**src/rtl/clk_div_pkg.sv**
```systemverilog
// Shared constants and divisor helpers for the multi-channel clock divider.
package clk_div_pkg;

  localparam int MIN_DIV   = 2;
  localparam int DEF_CNT_W = 8;

  // Divisors below MIN_DIV cannot produce a clock with both phases present.
  function automatic logic [31:0] clamp_div(input logic [31:0] value);
    return (value < 32'(MIN_DIV)) ? 32'(MIN_DIV) : value;
  endfunction

  // Odd divisors give the extra cycle to the high phase.
  function automatic logic [31:0] high_len(input logic [31:0] n);
    return (n + 32'd1) >> 1;
  endfunction

endpackage

```
**src/rtl/clk_div_chan.sv**
```systemverilog
// One divider channel: period counter, active/pending divisor, clk_out and tick flops.
module clk_div_chan
  import clk_div_pkg::*;
#(
  parameter int CNT_W     = DEF_CNT_W,
  parameter int RESET_DIV = 4
) (
  input  logic             clk,
  input  logic             reset,
  input  logic             ch_en,
  input  logic             div_load,
  input  logic [CNT_W-1:0] div_value,
  input  logic             sync,
  output logic             clk_out,
  output logic             tick,
  output logic             pend
);

  localparam logic [CNT_W-1:0] RESET_N = CNT_W'(RESET_DIV);

  logic [CNT_W-1:0] cnt;
  logic [CNT_W-1:0] n_act;
  logic [CNT_W-1:0] n_pend;
  logic [CNT_W-1:0] load_val;
  logic [CNT_W-1:0] next_div;
  logic [CNT_W-1:0] cnt_inc;
  logic [CNT_W-1:0] high_n;
  logic             wrap;

  always_comb begin
    load_val = CNT_W'(clamp_div(32'(div_value)));
    // A load on the same edge as a wrap takes effect at that wrap.
    next_div = div_load ? load_val : n_pend;
    cnt_inc  = cnt + 1'b1;
    high_n   = CNT_W'(high_len(32'(n_act)));
    wrap     = sync || (cnt == n_act - 1'b1);
  end

  // NOTE: sequential state uses non-blocking assignments so every flop samples
  // pre-edge values; blocking here would create order-dependent behaviour.
  always_ff @(posedge clk) begin
    if (reset) begin
      cnt     <= RESET_N - 1'b1;
      n_act   <= RESET_N;
      n_pend  <= RESET_N;
      pend    <= 1'b0;
      clk_out <= 1'b0;
      tick    <= 1'b0;
    end else if (!ch_en) begin
      // Parked at end-of-period so re-enabling rises on the very next edge.
      cnt     <= next_div - 1'b1;
      n_act   <= next_div;
      n_pend  <= next_div;
      pend    <= 1'b0;
      clk_out <= 1'b0;
      tick    <= 1'b0;
    end else if (wrap) begin
      cnt     <= '0;
      n_act   <= next_div;
      n_pend  <= next_div;
      pend    <= 1'b0;
      clk_out <= 1'b1;
      tick    <= 1'b1;
    end else begin
      cnt     <= cnt_inc;
      clk_out <= (cnt_inc < high_n);
      tick    <= 1'b0;
      if (div_load) begin
        n_pend <= load_val;
        pend   <= 1'b1;
      end
    end
  end

endmodule

```
**src/rtl/clk_div_multi.sv**
```systemverilog
// Multi-channel programmable clock divider; replicates clk_div_chan per channel.
module clk_div_multi
  import clk_div_pkg::*;
#(
  parameter int NUM_CH    = 2,
  parameter int CNT_W     = DEF_CNT_W,
  parameter int RESET_DIV = 4
) (
  input  logic                    clk,
  input  logic                    reset,
  input  logic [NUM_CH-1:0]       ch_en,
  input  logic [NUM_CH-1:0]       div_load,
  input  logic [NUM_CH*CNT_W-1:0] div_value,
  input  logic                    sync,
  output logic [NUM_CH-1:0]       clk_out,
  output logic [NUM_CH-1:0]       tick,
  output logic [NUM_CH-1:0]       pend
);

  for (genvar i = 0; i < NUM_CH; i++) begin : g_ch
    clk_div_chan #(
      .CNT_W     (CNT_W),
      .RESET_DIV (RESET_DIV)
    ) u_chan (
      .clk       (clk),
      .reset     (reset),
      .ch_en     (ch_en[i]),
      .div_load  (div_load[i]),
      .div_value (div_value[i*CNT_W +: CNT_W]),
      .sync      (sync),
      .clk_out   (clk_out[i]),
      .tick      (tick[i]),
      .pend      (pend[i])
    );
  end

endmodule
```
**config.mk**
```make
export PLATFORM = ihp-sg13g2
export DESIGN_NAME = clk_div_multi
export DESIGN_NICKNAME = d
export VERILOG_FILES = /design/src/rtl/clk_div_pkg.sv /design/src/rtl/clk_div_chan.sv /design/src/rtl/clk_div_multi.sv
export SDC_FILE = /design/constraint.sdc
export NUM_CORES = 1
export LEC_CHECK = 0
export ABC_AREA = 0
export BUFFER_PORTS_ARGS = -buffer_cell sg13g2_buf_4
export CAP_MARGIN = 20
export CORE_ASPECT_RATIO = 1.1
export CORE_MARGIN = 18
export CORE_UTILIZATION = 40
export CTS_CLUSTER_DIAMETER = 150
export DETAILED_ROUTE_END_ITERATION = 10
export GPL_TIMING_DRIVEN = 0
export PLACE_DENSITY_LB_ADDON = 0.12
export SETUP_SLACK_MARGIN = 0.5
export SLEW_MARGIN = 20
export SYNTH_ARGS = -nofsm -noshare
export SYNTH_HDL_FRONTEND = slang
export SYNTH_SLANG_ARGS = --single-unit
```
**constraint.sdc**
```tcl
create_clock -name clk -period 1.89 [get_ports clk]
set_input_delay 0.189 -clock clk [delete_from_list [all_inputs] [get_ports clk]]
set_output_delay 0.189 -clock clk [all_outputs]
set_load 0.03 [all_outputs]
```
==> results_dict.tcl, run 1 <==
set metrics [dict create \
    rows 37 \
    syn_area_per_cell_um2 14.1 \
    start_util_pct 41.4 \
    seqCellArea_um2 2650 \
    tap_cells 0 \
    clk_latency_ps 180 \
    status "finished clean" \
    fin_crit_sh_pct 87.5 \
    num_vias 4055 \
    max_stage_delay_ps 190 \
    drt-pass1-iter-count 4 \
    yosysTopAreaCell "dfrbpq_1" \
    mostFrequentLayoutCell "buf_1" \
    core_area_um2 18300 \
    grt_max_degree 9 \
    routed_via_density 5.88 \
    synthCells 536 \
    wl_per_cell_um 24.1 \
    h-tree-depth 3 \
    max-vdd-ir-drop_uv 3270 \
    syn_area_um2 7570 \
    tightest_slew_ps 319 \
    crit_path_start_kind "flop" \
    fp.dieH_um 180 \
    yosysSeqAreaShare_pct 35.0 \
    hpwl_mm 12.9 \
    crit_chain "buf_8 -> buf_16 -> nor4_2 -> buf_2 -> buf_1 -> nand2_2 -> mux2_1 -> a21oi_2 -> a21oi_2 -> and2_1 -> buf_8 -> buf_16 -> buf_16 -> mux2_1" \
    drc 0 \
    drt-total-wl_mm 16.6 \
    fin_cells 690 \
    multi_input_area_um2 4370 \
    hold_violations 0 \
    die_x_um 167 \
    portBuffers 25 \
    grt_pass1_wl_mm 26.4 \
    cts_sinks 54 \
    worstSetupPathDepth 14 \
    ys_seq_elements 54 \
    synth_area_leaders "dfrbpq_1 (35%), xnor2_1 (6.9%), mux2_1 (5.8%), a21oi_1 (4.7%), o21ai_1 (4.6%)" \
    crit_top_cell "buf_16" \
    diodes 0 \
    grt.total_usage_pct 7.61 \
    critPathCaptureType "flop" \
    drv_slew 0 \
    cts_tree "built" \
    power_density_nw_per_um2 318 \
    gp_congestion 0.461 \
    synth_top_area_share_pct 35.0 \
    crit_type "reg -> reg" \
    crit_arrival_ps 1710 \
    rrSetupSlack_ps 240 \
    overflow 0 \
    setup_viol 0 \
    antenna_found_initial 0 \
    maxSlewHeadroom_pct 87.3 \
    fin_nets 708 \
    worstRegToRegCells 14 \
    maxCapViolations 0 \
    cts_made_buffers 9 \
    finalCriticalPeriod_ps 1650 \
    path_buf_inv 7 \
    critPathTopFamily "buffers and inverters" \
    rsz0062_at_grt "true" \
    dp.cells 641 \
    whs_path_depth 3 \
    mostFrequentLayoutCells "buf_1 (68), tiehi (54), dfrbpq_1 (49), nor2_1 (41), o21ai_1 (38)" \
    fillers 1099 \
    synth_ff_type "dfrbpq_1" \
    clkTransAtPathRegs_ps 30 \
    skew_ps 6.12 \
    drt_iter0_drc 312 \
    ios 29 \
    clock.fmax_mhz 605 \
    drive_above_1_share_pct 15.9 \
    holdWs_ps 207 \
    die_area_um2 30100 \
    grt_pass1_vias 3924 \
    leakage_nw 596 \
    yosys_warnings 1 \
    worst_path_max_delay_cell "dfrbpq_2" \
    hold_class "in -> reg" \
    clk_path_buf_depth 2 \
    ant_nets 0 \
    synth_cell_types 34 \
    area_growth_pct 25.5 \
    drv_fanout 0 \
    cp.required_ps 1950 \
    clockRootBuffer "buf_8" \
    critPathMaxFanout 8 \
]
[worst reg2reg max path, delay by kind of cell, from the launching register on]
kind                   cells  stage delay [ps]
AND/OR/NAND/NOR            3              350
flip-flops                 1              190
buffers and inverters      7              570
multiplexers               2              300
AO/OA/AOI/OAI              2              130
[what timing repair did]
item                                    CTS  global route
gates resized for setup                  68            11
setup buffers                            31             2
endpoints found under the setup margin   38            38
hold buffers                              0             0
pin swaps                                33            10
[worst paths after layout]
check                                              from                       to
worst min register to register      g_ch[0].u_chan.pend      g_ch[0].u_chan.pend
worst min-delay path                               sync      g_ch[0].u_chan.tick
worst max-delay path            g_ch[1].u_chan.n_act[2]  g_ch[1].u_chan.n_act[7]
worst max register to register  g_ch[1].u_chan.n_act[2]  g_ch[1].u_chan.n_act[7]
[synthesized netlist by cell type, drive strengths merged, types with 22 or more instances]
| library cell | n |
|---|---|
| nand2b | 25 |
| nand3 | 31 |
| nand2 | 33 |
| nor3 | 22 |
| a21o | 22 |
| a21oi | 41 |
| buf | 51 |
| mux2 | 24 |
| inv | 23 |
| dfrbpq | 54 |
| xnor2 | 36 |
| nor2 | 46 |
| o21ai | 38 |
[state kept, by name, summed over array words and instances, names as in the netlist]
signal and cells:
g_ch.u_chan.n_act 16, g_ch.u_chan.cnt 16, g_ch.u_chan.clk_out 2, g_ch.u_chan.pend 2, g_ch.u_chan.tick 2, g_ch.u_chan.n_pend 16
[kinds of logic after synthesis]
logic type / synth area share, %
multiplexers: 5.76
XOR/XNOR: 8.63
flip-flops: 35.0
other: 0.0959
buffers and inverters: 8.42
AND/OR/NAND/NOR: 26.5
AO/OA/AOI/OAI: 15.6
[layout make-up]
type / instances / area share (%)
tie: 54 / 4.13
clock inverter: 2 / 0.115
inverter: 23 / 1.32
timing repair buffer: 85 / 12.1
clock buffer: 14 / 2.62
sequential: 54 / 28.0
multi-input combinational: 407 / 46.0
buffer: 51 / 5.77
[layer usage]
| layer | vias to the layer above | share of wire, % | GRT usage (%) | routed length, µm |
|---|---|---|---|---|
| Metal5 | - | 0 | 0 | 0 |
| Metal4 | 0 | 5.0 | 0.463 | 830 |
| Metal3 | 130 | 35 | 8.95 | 5740 |
| Metal2 | 1802 | 60 | 22.8 | 10000 |
| Metal1 | 2123 | - | - | - |
[per-stage QoR]
step	area [µm²]	worst slack [ps]	util, %	setup TNS [ps]	power, W
2_1_floorplan	7950	439	-	0	0.00207
3_3_place_gp	8320	107	45.5	0	0.00221
3_5_place_dp	8510	-204	46.6	-1170	0.00224
4_1_cts	9440	287	51.7	0	0.00302
5_1_grt	9490	167	52.0	0	0.00315
6_report	9490	237	52.0	0	0.00301
[where the power goes]
| group | internal (W) | switching, W |
|---|---|---|
| combinational | 0.000333 | 0.000346 |
| clock | 0.000384 | 0.000298 |
| sequential | 0.00163 | 0.0000261 |
No activity file was read; power rests on OpenSTA's default activity.
==> inputs of run 2 (changes only) <==
==> constraint.sdc (replaced) <==
create_clock -name clk -period 1.89 [get_ports clk]
set_input_delay 0.2835 -clock clk [delete_from_list [all_inputs] [get_ports clk]]
set_output_delay 0.2835 -clock clk [all_outputs]
set_load 0.03 [all_outputs]
==> results_dict.tcl, run 2 (synthesis gave the netlist of run 1 again) <==
set metrics [dict create \
    status "finished clean" \
    skew_ps 5.42 \
    critPathMaxFanout 8 \
    clkTransAtPathRegs_ps 30 \
    holdPathEnd "g_ch[0].u_chan.pend" \
    h-tree-depth 3 \
    fin_nets 708 \
    maxCapViolations 0 \
    power_density_nw_per_um2 317 \
    utilization_pct 52.0 \
    area_growth_pct 25.6 \
    grt_max_degree 9 \
    setup_viol 0 \
    cts_made_buffers 9 \
    cts_tree "built" \
    clockRootBuffer "buf_8" \
    fp.dieH_um 180 \
    finalCriticalPeriod_ps 1650 \
    r2r_start "g_ch[1].u_chan.n_act[2]" \
    die_x_um 167 \
    fin_area_um2 9500 \
    rows 37 \
    hp-start "g_ch[0].u_chan.pend" \
    crit_arrival_ps 1710 \
    wl_per_cell_um 24.0 \
    worst_path_max_delay_cell "dfrbpq_2" \
    tightest_slew_ps 262 \
    max-vdd-ir-drop_uv 3240 \
    fillers 1099 \
    portBuffers 25 \
    worstRegToRegCells 14 \
    leakage_nw 595 \
    hpwl_mm 12.9 \
    max_stage_delay_ps 190 \
    drt-total-wl_mm 16.6 \
    drv_slew 0 \
    ios 29 \
    gp_congestion 0.461 \
    start_util_pct 41.4 \
    grt.total_usage_pct 7.61 \
    rsz0062_at_grt "true" \
    hold_class "reg -> reg" \
    whs_path_depth 2 \
    wl_metal4_um 833 \
    top_regs "g_ch.u_chan.cnt x16, g_ch.u_chan.n_act x16, g_ch.u_chan.n_pend x16" \
    die_area_um2 30100 \
    dp.cells 641 \
    dpl-instance-area_um2 8510 \
    route.metal3.wl_mm 5.74 \
    grt_pass1_wl_mm 26.4 \
    ant_nets 0 \
    wl_metal2_mm 10.0 \
    rrSetupSlack_ps 240 \
    drc 0 \
    crit_path_start_kind "flop" \
    r2r_end "g_ch[1].u_chan.n_act[7]" \
    cts_hold_buf 0 \
    cp.required_ps 1950 \
    fin_cells 690 \
    hold_violations 0 \
    tap_cells 0 \
    mostFrequentLayoutCell "buf_1" \
    drt-pass1-iter-count 4 \
    routed_via_density 5.88 \
    antenna_found_initial 0 \
    drt_iter0_drc 319 \
    core_area_um2 18300 \
    fin_crit_sh_pct 87.2 \
    crit_chain "buf_8 -> buf_16 -> nor4_2 -> buf_2 -> buf_1 -> nand2_2 -> mux2_1 -> a21oi_2 -> a21oi_2 -> and2_1 -> buf_8 -> buf_16 -> buf_16 -> mux2_1" \
    grt_pass1_vias 3929 \
    critPathCaptureType "flop" \
    crit_type "reg -> reg" \
    clk_path_buf_depth 2 \
    overflow 0 \
    maxSlewHeadroom_pct 89.5 \
    drv_fanout 0 \
    clk_latency_ps 180 \
    diodes 0 \
    crit_top_cell "buf_16" \
    mostFrequentLayoutCells "buf_1 (67), tiehi (54), dfrbpq_1 (49), nor2_1 (41), o21ai_1 (38)" \
    cts_sinks 54 \
    clock.fmax_mhz 607 \
    num_vias 4057 \
    drive_above_1_share_pct 16.4 \
]
## run 2: critical path, delay by kind of cell (launching register included)
family / cells / cell delay [ps]
AOI/OAI and AO/OA: 2 / 130
and+or+nand+nor: 3 / 350
buffers and inverters: 7 / 570
DFF: 1 / 190
muxes: 2 / 300
## run 2: how the worst max path moves through the flow
stage	startpoint	slack, ps	endpoint	depth (start not counted)
global route	g_ch[1].u_chan.n_act[2]	170	g_ch[1].u_chan.n_act[7]	13
detailed placement	g_ch[0].u_chan.n_act[0]	-200	g_ch[0].u_chan.n_act[5]	11
global placement	g_ch[0].u_chan.n_act[0]	110	g_ch[0].u_chan.n_act[6]	9
floorplan	g_ch[1].u_chan.n_act[2]	440	g_ch[1].u_chan.n_act[3]	10
finish	g_ch[1].u_chan.n_act[2]	240	g_ch[1].u_chan.n_act[7]	14
CTS	g_ch[1].u_chan.n_act[2]	290	g_ch[1].u_chan.n_act[7]	13
## run 2: power breakdown
group | switching [W] | internal, W
Clock | 0.000299 | 0.000384
Sequential | 0.0000263 | 0.00163
Combinational | 0.000347 | 0.000333
## run 2: repair_timing
item | in CTS | in global routing
gates resized for setup | 70 | 12
setup endpoints to repair | 38 | 39
endpoints found under the hold margin | 0 | 0
pin swaps | 33 | 10
setup buffers | 31 | 2
## run 2: through the flow
step           setup WS [ps]  hold slack [ps]  setup TNS [ps]  total power (W)
3_3_place_gp             107              287               0          0.00221
3_5_place_dp            -204              288           -1170          0.00224
5_1_grt                  167              289               0          0.00315
4_1_cts                  287              285               0          0.00303
6_report                 243              288               0          0.00302
2_1_floorplan            439              268               0          0.00207
## run 2: cell type report
| type | instances | area, µm² | share of cell area (%) |
|---|---|---|---|
| multi-input cells | 407 | 4370 | 46.0 |
| inverters | 23 | 127 | 1.34 |
| tie cells | 54 | 392 | 4.12 |
| clock buffers | 14 | 249 | 2.62 |
| flip-flops and latches | 54 | 2650 | 27.9 |
| plain buffers | 51 | 548 | 5.77 |
| repair buffers | 85 | 1150 | 12.1 |
| clock inverters | 2 | 10.9 | 0.115 |
## run 2: metal layers
metal	up-vias	share of wire [%]	global-route usage, %
Metal2	1800	60	22.8
Metal3	134	35	8.96
Metal5	-	0	0
Metal1	2123	-	-
Metal4	0	5.0	0.463
==> inputs of run 3 (changes only) <==
--- a/config.mk
+++ b/config.mk
@@ -15,7 +15,7 @@
 export DETAILED_ROUTE_END_ITERATION = 10
 export GPL_TIMING_DRIVEN = 0
 export PLACE_DENSITY_LB_ADDON = 0.12
-export SETUP_SLACK_MARGIN = 0.5
+export SETUP_SLACK_MARGIN = 0.4
 export SLEW_MARGIN = 20
 export SYNTH_ARGS = -nofsm -noshare
 export SYNTH_HDL_FRONTEND = slang
==> results_dict.tcl, run 3 (synthesis gave the netlist of run 1 again) <==
set metrics [dict create \
    ios 29 \
    mostFrequentLayoutCells "buf_1 (72), dfrbpq_1 (54), tiehi (54), nor2_1 (40), o21ai_1 (38)" \
    drv_slew 0 \
    routed_via_density 5.94 \
    h-tree-depth 3 \
    maxSlewHeadroom_pct 86.4 \
    grt.total_usage_pct 7.56 \
    critPathMaxFanout 4 \
    crit_chain "buf_8 -> buf_16 -> nor4_2 -> buf_2 -> xor2_1 -> a21oi_1 -> a221oi_1 -> a21oi_2 -> buf_1 -> buf_1 -> buf_1 -> buf_2 -> buf_1 -> buf_1 -> buf_1 -> buf_1 -> nand3_1 -> nand2b_1" \
    ant_nets 0 \
    antenna_found_initial 0 \
    finalCriticalPeriod_ps 1790 \
    fin_nets 714 \
    core_area_um2 18300 \
    area_growth_pct 25.1 \
    crit_arrival_ps 1860 \
    diodes 0 \
    max-vdd-ir-drop_uv 3570 \
    clockRootBuffer "buf_8" \
    crit_top_cell "buf_1" \
    hpwl_mm 13.1 \
    skew_ps 5.23 \
    mostFrequentLayoutCell "buf_1" \
    overflow 0 \
    rsz0062_at_grt "true" \
    route.metal3.wl_mm 5.79 \
    drc 0 \
    power_density_nw_per_um2 314 \
    fin_ws_ps 100 \
    leakage_nw 597 \
    maxCapViolations 0 \
    wl_metal4_um 659 \
    grt_pass1_vias 3965 \
    die_area_um2 30100 \
    grt_max_degree 9 \
    portBuffers 25 \
    cts_hold_buf 0 \
    worst_path_max_delay_cell "a221oi_1" \
    grt_pass1_wl_mm 26.3 \
    hold_class "reg -> reg" \
    start_util_pct 41.4 \
    cts_made_buffers 9 \
    gp_congestion 0.463 \
    die_x_um 167 \
    top_regs "g_ch.u_chan.cnt x16, g_ch.u_chan.n_act x16, g_ch.u_chan.n_pend x16" \
    status "finished clean" \
    drt_iter0_drc 277 \
    setup_viol 0 \
    cp.required_ps 1960 \
    cts_sinks 54 \
    dpl-instance-area_um2 8510 \
    tightest_slew_ps 340 \
    clk_path_buf_depth 2 \
    max_stage_delay_ps 200 \
    clk_latency_ps 180 \
    fin_crit_sh_pct 94.7 \
    cts_tree "built" \
    drt-pass1-iter-count 4 \
    clock.fmax_mhz 559 \
    dp_slack_ps -285 \
    hold_violations 0 \
    num_vias 4105 \
    critPathTopFamily "buffers and inverters" \
    rows 37 \
    drive_above_1_share_pct 14.2 \
    wl_per_cell_um 24.0 \
    crit_path_start_kind "flop" \
    tap_cells 0 \
    drv_fanout 0 \
    fin_area_um2 9460 \
    critPathCaptureType "flop" \
    drt-total-wl_mm 16.6 \
    clkTransAtPathRegs_ps 40 \
    fp.dieH_um 180 \
    path_buf_inv 11 \
    crit_type "reg -> reg" \
    wl_metal2_mm 10.2 \
]
[run 3: power breakdown]
group / switching (W) / internal [W] / total, W
Clock: 0.000283 / 0.000354 / 0.000638
Combinational: 0.000346 / 0.000334 / 0.000680
Sequential: 0.0000264 / 0.00163 / 0.00165
Total: 0.000655 / 0.00231 / 0.00297
[run 3: what timing repair did]
item / CTS / global route
endpoints found under the setup margin: 37 / 38
cloned: 0 / 0
setup buffers: 31 / 8
gates resized for setup: 54 / 14
pin swaps: 19 / 10
[run 3: routing by layer]
| layer | part of all wire, % | vias to the layer above | GRT usage, % |
|---|---|---|---|
| Metal1 | - | 2135 | - |
| Metal2 | 61 | 1857 | 22.8 |
| Metal3 | 35 | 113 | 9.04 |
| Metal4 | 4.0 | 0 | 0.134 |
| Metal5 | 0 | - | 0 |
[run 3: layout make-up]
type / instances / area [µm²]
inverter: 23 / 125
fill: 1107 / 8800
tie: 54 / 392
sequential: 54 / 2650
clock buffer: 9 / 212
buffer: 51 / 543
multi-input combinational: 407 / 4340
timing repair buffer: 91 / 1200
clock inverter: 2 / 10.9
[run 3: final timing paths]
kind | startpoint | to | slack, ps | cells past startpoint
setup / recovery | g_ch[1].u_chan.n_act[2] | g_ch[1].u_chan.cnt[0] | 100 | 18
hold / removal | g_ch[0].u_chan.pend | g_ch[0].u_chan.pend | 290 | 2
setup reg to reg | g_ch[1].u_chan.n_act[2] | g_ch[1].u_chan.cnt[0] | 100 | 18
hold reg to reg | g_ch[0].u_chan.pend | g_ch[0].u_chan.pend | 290 | 2
[run 3: tightest hold or removal path, cell delays in order (launching register included)]
cell and delay (ps):
dfrbpq_1 170, inv_1 40, a21oi_2 50
[run 3: through the flow]
step	util, %	instances	TNS, ps	hold slack, ps	power [W]
6_report	51.8	691	0	287	0.00297
5_1_grt	51.8	691	-96.2	307	0.00309
4_1_cts	51.0	683	0	291	0.00296
3_5_place_dp	46.6	641	-4140	285	0.00224
3_3_place_gp	45.5	614	0	286	0.00221
2_1_floorplan	-	589	0	268	0.00207
